===== config.mk =====
export PLATFORM = asap7
export DESIGN_NAME = alu_sel_ctrl
export DESIGN_NICKNAME = d
export VERILOG_FILES = /design/src/rtl/alu_sel_ctrl_pkg.sv /design/src/rtl/alu_sel_ctrl_decode.sv /design/src/rtl/alu_sel_ctrl.sv
export SDC_FILE = /design/constraint.sdc
export NUM_CORES = 1
export LEC_CHECK = 0
export BUFFER_PORTS_ARGS = -buffer_cell BUFx2_ASAP7_75t_R
export CAP_MARGIN = 0
export CORE_AREA = 1 1 13.4 13.6
export CORNER = WC
export CTS_CLUSTER_SIZE = 40
export DETAILED_ROUTE_END_ITERATION = 7
export DIE_AREA = 0 0 14.4 14.6
export GPL_TIMING_DRIVEN = 0
export PLACE_DENSITY = 0.74
export SKIP_CTS_REPAIR_TIMING = 1
export SYNTH_ARGS = -nofsm -noshare
export SYNTH_HDL_FRONTEND = slang
export SYNTH_SLANG_ARGS = --single-unit

===== constraint.sdc =====
# times in ps, capacitances in fF
create_clock -name clk -period 880 [get_ports clk]
set_input_delay 88 -clock clk [delete_from_list [all_inputs] [get_ports clk]]
set_output_delay 88 -clock clk [all_outputs]
set_load 5 [all_outputs]

===== src/rtl/alu_sel_ctrl_pkg.sv =====
// Shared constants for the decode-to-EX ALU select stage: mux select codes,
// RV32I opcode values and the canonical NOP encoding.
package alu_sel_ctrl_pkg;

    localparam int ALU_IN_MUX_SEL_WIDTH = 3;

    localparam logic [ALU_IN_MUX_SEL_WIDTH-1:0] ALU_IN_MUX_RF     = 3'd0;
    localparam logic [ALU_IN_MUX_SEL_WIDTH-1:0] ALU_IN_MUX_IMM_I  = 3'd1;
    localparam logic [ALU_IN_MUX_SEL_WIDTH-1:0] ALU_IN_MUX_IMM_S  = 3'd2;
    localparam logic [ALU_IN_MUX_SEL_WIDTH-1:0] ALU_IN_MUX_IMM_U  = 3'd3;
    localparam logic [ALU_IN_MUX_SEL_WIDTH-1:0] ALU_IN_MUX_IMM_UJ = 3'd4;
    localparam logic [ALU_IN_MUX_SEL_WIDTH-1:0] ALU_IN_MUX_PC     = 3'd5;
    localparam logic [ALU_IN_MUX_SEL_WIDTH-1:0] ALU_IN_MUX_NULL   = 3'd6;
    localparam logic [ALU_IN_MUX_SEL_WIDTH-1:0] ALU_IN_MUX_FW_WB  = 3'd7;

    localparam logic [6:0] OPC_R      = 7'b0110011;
    localparam logic [6:0] OPC_I_ALU  = 7'b0010011;
    localparam logic [6:0] OPC_LOAD   = 7'b0000011;
    localparam logic [6:0] OPC_JALR   = 7'b1100111;
    localparam logic [6:0] OPC_STORE  = 7'b0100011;
    localparam logic [6:0] OPC_BRANCH = 7'b1100011;
    localparam logic [6:0] OPC_LUI    = 7'b0110111;
    localparam logic [6:0] OPC_AUIPC  = 7'b0010111;
    localparam logic [6:0] OPC_JAL    = 7'b1101111;

    localparam logic [31:0] NOP_INSTR = 32'h00000013;

    function automatic logic [4:0] rd_field(input logic [31:0] instr);
        return instr[11:7];
    endfunction

endpackage


===== src/rtl/alu_sel_ctrl_decode.sv =====
// instr_field_decode: combinational opcode decode into ALU operand selects,
// register-use flags and destination write enable.
module instr_field_decode
    import alu_sel_ctrl_pkg::*;
(
    input  logic [31:0]                     instr,
    output logic [ALU_IN_MUX_SEL_WIDTH-1:0] sel1,
    output logic [ALU_IN_MUX_SEL_WIDTH-1:0] sel2,
    output logic                            rs1_used,
    output logic                            rs2_used,
    output logic                            rf_we,
    output logic [4:0]                      rd,
    output logic                            legal,
    output logic                            is_store
);

    logic writes_rd_s;
    logic unused_bits_s;

    assign unused_bits_s = ^{instr[31:12]};

    // Opcode table; unknown opcodes fall out as illegal and are issued as bubbles
    always_comb begin
        sel1        = ALU_IN_MUX_NULL;
        sel2        = ALU_IN_MUX_NULL;
        rs1_used    = 1'b0;
        rs2_used    = 1'b0;
        writes_rd_s = 1'b0;
        legal       = 1'b1;
        is_store    = 1'b0;
        case (instr[6:0])
            OPC_R: begin
                sel1 = ALU_IN_MUX_RF; sel2 = ALU_IN_MUX_RF;
                rs1_used = 1'b1; rs2_used = 1'b1; writes_rd_s = 1'b1;
            end
            OPC_I_ALU, OPC_LOAD, OPC_JALR: begin
                sel1 = ALU_IN_MUX_RF; sel2 = ALU_IN_MUX_IMM_I;
                rs1_used = 1'b1; writes_rd_s = 1'b1;
            end
            OPC_STORE: begin
                sel1 = ALU_IN_MUX_RF; sel2 = ALU_IN_MUX_IMM_S;
                rs1_used = 1'b1; rs2_used = 1'b1; is_store = 1'b1;
            end
            OPC_BRANCH: begin
                sel1 = ALU_IN_MUX_RF; sel2 = ALU_IN_MUX_RF;
                rs1_used = 1'b1; rs2_used = 1'b1;
            end
            OPC_LUI: begin
                sel1 = ALU_IN_MUX_NULL; sel2 = ALU_IN_MUX_IMM_U; writes_rd_s = 1'b1;
            end
            OPC_AUIPC: begin
                sel1 = ALU_IN_MUX_PC; sel2 = ALU_IN_MUX_IMM_U; writes_rd_s = 1'b1;
            end
            OPC_JAL: begin
                sel1 = ALU_IN_MUX_PC; sel2 = ALU_IN_MUX_IMM_UJ; writes_rd_s = 1'b1;
            end
            default: begin
                legal = 1'b0;
            end
        endcase
    end

    // x0 is never a real destination, so it never produces a write or hazard
    always_comb begin
        rf_we = writes_rd_s && (rd_field(instr) != 5'd0);
        if (rf_we) begin
            rd = rd_field(instr);
        end else begin
            rd = 5'd0;
        end
    end

endmodule


===== src/rtl/alu_sel_ctrl.sv =====
// alu_sel_ctrl: decode-to-EX register stage with RAW hazard handling.
// Define ALU_SEL_FORWARDING_EN to resolve hazards by writeback forwarding instead of stalling.
module alu_sel_ctrl
    import alu_sel_ctrl_pkg::*;
(
    input  logic                            clk,
    input  logic                            rst,
    input  logic [31:0]                     dec_instr,
    input  logic [31:0]                     dec_pc,
    input  logic                            dec_valid,
    input  logic                            flush,
    output logic                            stall,
    output logic [31:0]                     ex_instr,
    output logic [31:0]                     ex_pc,
    output logic                            ex_valid,
    output logic [ALU_IN_MUX_SEL_WIDTH-1:0] mux_1_sel,
    output logic [ALU_IN_MUX_SEL_WIDTH-1:0] mux_2_sel,
    output logic                            ex_rf_we,
    output logic [4:0]                      ex_rd,
    output logic                            ex_fw_store_data,
    output logic [31:0]                     hazard_cycles
);

    logic [ALU_IN_MUX_SEL_WIDTH-1:0] dec_sel1_s, dec_sel2_s, iss_sel1_s, iss_sel2_s;
    logic                            dec_rs1_used_s, dec_rs2_used_s, dec_rf_we_s;
    logic                            dec_legal_s, dec_is_store_s;
    logic [4:0]                      dec_rd_s;
    logic                            haz_rs1_s, haz_rs2_s, iss_fw_s, stall_s, issue_s;

    logic [31:0]                     ex_instr_r, ex_pc_r, hazard_cycles_r;
    logic [ALU_IN_MUX_SEL_WIDTH-1:0] ex_sel1_r, ex_sel2_r;
    logic                            ex_valid_r, ex_rf_we_r, ex_fw_r;
    logic [4:0]                      ex_rd_r;

    instr_field_decode u_decode (
        .instr    (dec_instr),
        .sel1     (dec_sel1_s),
        .sel2     (dec_sel2_s),
        .rs1_used (dec_rs1_used_s),
        .rs2_used (dec_rs2_used_s),
        .rf_we    (dec_rf_we_s),
        .rd       (dec_rd_s),
        .legal    (dec_legal_s),
        .is_store (dec_is_store_s)
    );

    // Only the EX producer can hazard; WB is covered by the write-through register file
    always_comb begin
        haz_rs1_s = dec_valid && ex_valid_r && ex_rf_we_r && dec_rs1_used_s
                    && (dec_instr[19:15] == ex_rd_r);
        haz_rs2_s = dec_valid && ex_valid_r && ex_rf_we_r && dec_rs2_used_s
                    && (dec_instr[24:20] == ex_rd_r);
    end

`ifdef ALU_SEL_FORWARDING_EN
    // Redirect hazarded ALU operands to the writeback path; store data forwards separately
    always_comb begin
        stall_s = 1'b0;
        if (haz_rs1_s) begin
            iss_sel1_s = ALU_IN_MUX_FW_WB;
        end else begin
            iss_sel1_s = dec_sel1_s;
        end
        if (haz_rs2_s && (dec_sel2_s == ALU_IN_MUX_RF)) begin
            iss_sel2_s = ALU_IN_MUX_FW_WB;
        end else begin
            iss_sel2_s = dec_sel2_s;
        end
        iss_fw_s = haz_rs2_s && dec_is_store_s;
    end
`else
    logic unused_store_s;
    assign unused_store_s = dec_is_store_s;

    // Without forwarding any hazard holds decode for one cycle; reset and flush override
    always_comb begin
        stall_s    = (haz_rs1_s || haz_rs2_s) && !flush && !rst;
        iss_sel1_s = dec_sel1_s;
        iss_sel2_s = dec_sel2_s;
        iss_fw_s   = 1'b0;
    end
`endif

    assign issue_s = dec_valid && dec_legal_s && !flush && !stall_s;

    // EX slot: load the decoded instruction or a bubble
    always_ff @(posedge clk) begin
        if (rst) begin
            ex_valid_r <= 1'b0;
            ex_instr_r <= NOP_INSTR;
            ex_pc_r    <= 32'd0;
            ex_sel1_r  <= ALU_IN_MUX_NULL;
            ex_sel2_r  <= ALU_IN_MUX_NULL;
            ex_rf_we_r <= 1'b0;
            ex_rd_r    <= 5'd0;
            ex_fw_r    <= 1'b0;
        end else if (issue_s) begin
            ex_valid_r <= 1'b1;
            ex_instr_r <= dec_instr;
            ex_pc_r    <= dec_pc;
            ex_sel1_r  <= iss_sel1_s;
            ex_sel2_r  <= iss_sel2_s;
            ex_rf_we_r <= dec_rf_we_s;
            ex_rd_r    <= dec_rd_s;
            ex_fw_r    <= iss_fw_s;
        end else begin
            ex_valid_r <= 1'b0;
            ex_instr_r <= NOP_INSTR;
            ex_pc_r    <= dec_pc;
            ex_sel1_r  <= ALU_IN_MUX_NULL;
            ex_sel2_r  <= ALU_IN_MUX_NULL;
            ex_rf_we_r <= 1'b0;
            ex_rd_r    <= 5'd0;
            ex_fw_r    <= 1'b0;
        end
    end

    // Stall-cycle counter, wraps naturally at 2^32
    always_ff @(posedge clk) begin
        if (rst) begin
            hazard_cycles_r <= 32'd0;
        end else if (stall_s) begin
            hazard_cycles_r <= hazard_cycles_r + 32'd1;
        end else begin
            hazard_cycles_r <= hazard_cycles_r;
        end
    end

    assign stall            = stall_s;
    assign ex_instr         = ex_instr_r;
    assign ex_pc            = ex_pc_r;
    assign ex_valid         = ex_valid_r;
    assign mux_1_sel        = ex_sel1_r;
    assign mux_2_sel        = ex_sel2_r;
    assign ex_rf_we         = ex_rf_we_r;
    assign ex_rd            = ex_rd_r;
    assign ex_fw_store_data = ex_fw_r;
    assign hazard_cycles    = hazard_cycles_r;

endmodule

Word-level counts from Yosys, hierarchy flattened
Index checks and enable logic that the tools add are counted.

Memories: 0. Memory bits (read-only): 0. Word-level logic and storage cells: 56. Output and inout bits: 111. Bits in registers: 109. Bits in latches: 0. RAM bits: 0. Bits of input ports: 68.

Divide/modulo/power cells: 0. $add $sub $neg: 1. Reduce and logical (&&, ||, !) cells: 27. Multipliers: 0. Bitwise gates (word level): 2. Equality and inequality tests: 11. Order comparisons: 0. Muxes and demuxes: 7. Shift operators: 0.

Operator list (count): $add 32x1->32 const B (1); $eq 7x6->1 const B (3); $eq 7x7->1 const B (3); $pmux 3 s5 (1); $eq 7x5->1 const B (2); $logic_and 1x1->1 (12); $eq 5x5->1 (2); $reduce_or 3->1 (3); $reduce_or 9->1 (1); $reduce_or 2->1 (4); $eq 7x2->1 const B (1); $reduce_or 7->1 (1); $pmux 3 s2 (1); $reduce_or 6->1 (1); $mux 1 (5); $reduce_bool 5->1 (1); $logic_not 1->1 (3); $not 1->1 (2); $logic_or 1x1->1 (1).

Depth between registers and ports, before layout
Depth after elaboration: 12. Gate-level depth with buffers: 8. Depth with buffers taken out: 6.

By module
A second synthesis with hierarchy kept.

Cell total of the unflattened synthesis: 514. Area total of the unflattened synthesis: 66.485 um^2.

By module, submodules not included: alu_sel_ctrl (area an instance 62.432 um^2, instances 1, sequential area each 31.784 um^2, cells an instance 473); instr_field_decode (area an instance 4.053 um^2, instances 1, sequential area each 0.000 um^2, cells an instance 41).

Worst setup path after synthesis
OpenSTA, ideal clock, no wires.

Kind: register to register. Start point: reg hazard_cycles_r[1] (netlist: hazard_cycles[1]). End point: reg hazard_cycles_r[18] (netlist: hazard_cycles[18]). Stages on the path, launching flop included: 8. Setup time: 29.2 ps. Path buffers: 1. Arrival time: 490.8 ps. Period minus slack after synthesis: 520.0 ps. Setup slack: 360.0 ps. Required time: 850.8 ps. Path through: DFFHQNx1 > OR5x1 > BUFx3 > OR2x2 > OR5x1 > OR5x1 > OAI21x1 > AND3x2.

Cells in the longest elaborated chain, start to end: 1.

Ends and longest elaborated chain: start: declaration (line alu_sel_ctrl.sv:30) `logic [31:0] ex_instr_r, ex_pc_r, hazard_cycles_r;`; start signal: assignment (line alu_sel_ctrl.sv:123) `hazard_cycles_r <= hazard_cycles_r + 32'd1;`; start signal: assignment (line alu_sel_ctrl.sv:125) `hazard_cycles_r <= hazard_cycles_r;`; $add 32x1->32 (line alu_sel_ctrl.sv:123).

Every way passes these cells. A chain may end at the register's enable or synchronous reset.

Worst setup path in the final report
Start point: reg ex_rd_r[1] (netlist: ex_rd[1]). End point: out stall.

Cells in the longest elaborated chain, start to end: 5. Elaborated cells on any way between the ends: 7. Classes of those cells: eq/ne: 2; reduce/logical: 5.

Ends and longest elaborated chain: start: declaration (line alu_sel_ctrl.sv:33) `logic [4:0] ex_rd_r;`; start signal: assignment (line alu_sel_ctrl.sv:104) `ex_rd_r <= dec_rd_s;`; $eq 5x5->1 (on tied branches) (line alu_sel_ctrl.sv:50, alu_sel_ctrl.sv:52); $logic_and 1x1->1 (on tied branches) (line alu_sel_ctrl.sv:50, alu_sel_ctrl.sv:52); $logic_or 1x1->1 (*) (line alu_sel_ctrl.sv:77) `stall_s = (haz_rs1_s || haz_rs2_s) && !flush && !rst;`; $logic_and 1x1->1 (*) (2 in a row) (line alu_sel_ctrl.sv:77); end: declaration (line alu_sel_ctrl.sv:12) `output logic stall,`.

Every way passes the cells marked *; elsewhere a longest branch is shown, timed or not.

==> impl_metrics.ini <==
[critical_path]
r2r_start = hazard_cycles[1]
crit_chain = XNOR2x2 -> OR5x1 -> OR3x1 -> AO21x1 -> BUFx2 -> INVx1 -> BUFx2
crit_start = ex_rd[1]
crit_required_ps = 792
crit_family = simple AND/OR/NAND/NOR gates
crit_path_top_delay_cell = DFFHQNx1
worst-path-buf-inv = 3
timing_worst_setup_path_type = reg2out
cp_common_cell = BUFx2
max_stage_delay_ps = 103
start_kind = register
cp-end-kind = output port
reg2reg_depth = 8
cp_data_arrival_time_ps = 560
cp.depth = 7
crit_fanout = 9

[sta]
layout_min_cycle_time_ps = 648
maxSlewViolCount = 0
worst_slew_pin_slew_ps = 167
max_freq_ghz = 1.54
final.period_utilization_pct = 73.7
relSlewSlack_pct = 47.9
layout_setup_ws_ps = 232
skew_ps = 8.26
tns_ps = 0
rsz0062_at_grt = false
setup_viol = 0
finalHoldViolations = 0
holdWs_ps = 9.77

[routing]
num_vias = 4821
viasPerCell = 5.95
drt-pass1-iter-count = 3
wirelength_um = 1410
ant_nets = 0
drc = 0
drt-initial-drc-count = 79
wire_per_inst_um = 1.74

[finish]
fillers = 815
drive_above_1_share_pct = 46.2
final_core_util_pct = 54.4
nets = 781
diodes = 0
syn2layout_area_growth_pct = 27.4
fin_cells = 810
finalInstanceArea_um2 = 83.6

[synth]
yosysMostFrequentCell = INVx1
synth_top_cell_by_area = DFFHQNx1
async_flop_share_pct = 0
synth_seq_cells = 109
yosysWarningCount = 1
syn_inst = 521
synth_cell_types = 28
synth_area_leaders = DFFHQNx1, AND2x2, INVx1, OR3x1, OR4x1
synth_seq_area_share_pct = 48.4
ys.flop_type = DFFHQNx1
synth_common_cells = INVx1, DFFHQNx1, AND2x2, OR3x1, OR4x1
synth_top_area_share_pct = 48.4
syn_area_per_cell_um2 = 0.126
netlist_area_um2 = 65.6

[clock_network]
tritoncts = built
clk_latency_ps = 100
clockBufferDepth = 2
cts_buffers = 9
clock-sinks = 109
htree_num_levels = 3
cts_root_buffer = BUFx4
clkTransAtPathRegs_ps = 49

[floorplanning]
top_level_ports = 179
core_um2 = 154
die-area_um2 = 210
fp.dieH_um = 14.6
row_count = 46
initial_core_util_pct = 42.7
die_w_um = 14.4

[global_routing]
grt_use_m3_pct = 16.2
grt_pass1_vias = 4858
overflow = 0
grtUsageTotal_pct = 8.29
grt_util_m4_pct = 4.24
grt-busiest-layer = M3
globalRoutem2Util_pct = 16.1
grt_max_degree = 19
grt_pass1_wl_um = 2230

[pwr]
ir_drop_uv = 903
powerDensity_mw_per_mm2 = 2430
intPower_mw = 0.152
power_frac_seq_pct = 57.5
swShare_pct = 24.6
p_switching_mw = 0.0500
pwr-share-clk_pct = 32.7
p_leak_nw = 1110
finalPower_mw = 0.203
p_comb_share_pct = 9.8

[placement]
dpl_worst_slack_ps = 319
dp.cells = 789
dpl_cell_area_um2 = 81.1
dp_hpwl_um = 1140
gp_congestion = 0.563
port_buffers = 175

[run]
cap_violations = 0

[min_path]
hold_path_class = in2reg
hold_start = dec_pc[29]
min_path_cells = 2

[status]
status = finished clean
## registers in the layout, summed over array words and instances (netlist names)
| signal | count |
|---|---|
| ex_valid | 1 |
| mux_2_sel | 3 |
| ex_rd | 5 |
| mux_1_sel | 3 |
| ex_rf_we | 1 |
| ex_instr | 32 |
| ex_pc | 32 |
| hazard_cycles | 32 |
## area by class of cell
type                       count  area [um^2]  area share (%)
timing repair buffer         180         13.1            15.7
buffer                        20         1.50            1.80
clock inverter                 5        0.685           0.820
clock buffer                  11         1.43            1.71
tie                            3        0.131           0.157
multi-input combinational    270         27.0            32.3
sequential                   109         31.8            38.0
inverter                     120         5.25            6.28
tap                           92         2.68            3.21
## cells in the final DEF (no fill, tap or decap), types with 2 or more instances in the layout
cell type,Yosys,routed
AND2x2,74,74
AND3x1,17,17
AND4x1,4,4
AND5x1,3,3
AO21x1,17,17
AOI21x1,10,10
BUFx2,17,198
BUFx3,3,3
BUFx4,0,9
DFFHQNx1,109,109
INVx1,120,120
INVx3,0,2
NAND2x1,10,10
NOR2x1,16,16
NOR3x1,6,6
OA211x2,4,4
OA21x2,12,12
OAI21x1,14,14
OR2x2,10,10
OR3x1,29,29
OR4x1,19,19
OR5x1,7,7
TIEHIx1,1,2
XNOR2x2,9,9
XOR2x2,5,5
## final timing paths
kind                        to  slack, ps
max                      stall        232
min                  ex_pc[29]         10
max reg2reg  hazard_cycles[31]        309
min reg2reg  hazard_cycles[10]        107
## per-layer routing
metal | wire [um] | vias up
M7 | 0 | -
M6 | 0 | 0
M5 | 95 | 0
M4 | 163 | 102
M3 | 642 | 315
M2 | 507 | 2404
M1 | - | 2000
## power by group through the flow
stage | registers, mW | clock network (mW) | logic (mW)
3_5_place_dp | 0.122 | 0 | 0.0197
4_1_cts | 0.117 | 0.0675 | 0.0197
2_1_floorplan | 0.122 | 0 | 0.0115
3_3_place_gp | 0.122 | 0 | 0.0195
6_report | 0.117 | 0.0663 | 0.0199
5_1_grt | 0.117 | 0.0708 | 0.0208
## kinds of logic (layout without fill, tap and decap cells)
| group | Yosys count | in the layout | share of synthesized area [%] |
|---|---|---|---|
| compound gates | 59 | 59 | 9.73 |
| flops | 109 | 109 | 48.4 |
| buf+inv | 140 | 336 | 10.3 |
| simple gates | 197 | 197 | 28.0 |
| xor+xnor | 14 | 14 | 3.42 |
| other cells | 2 | 3 | 0.133 |
Note: power is estimated with default switching activity, not from simulation.
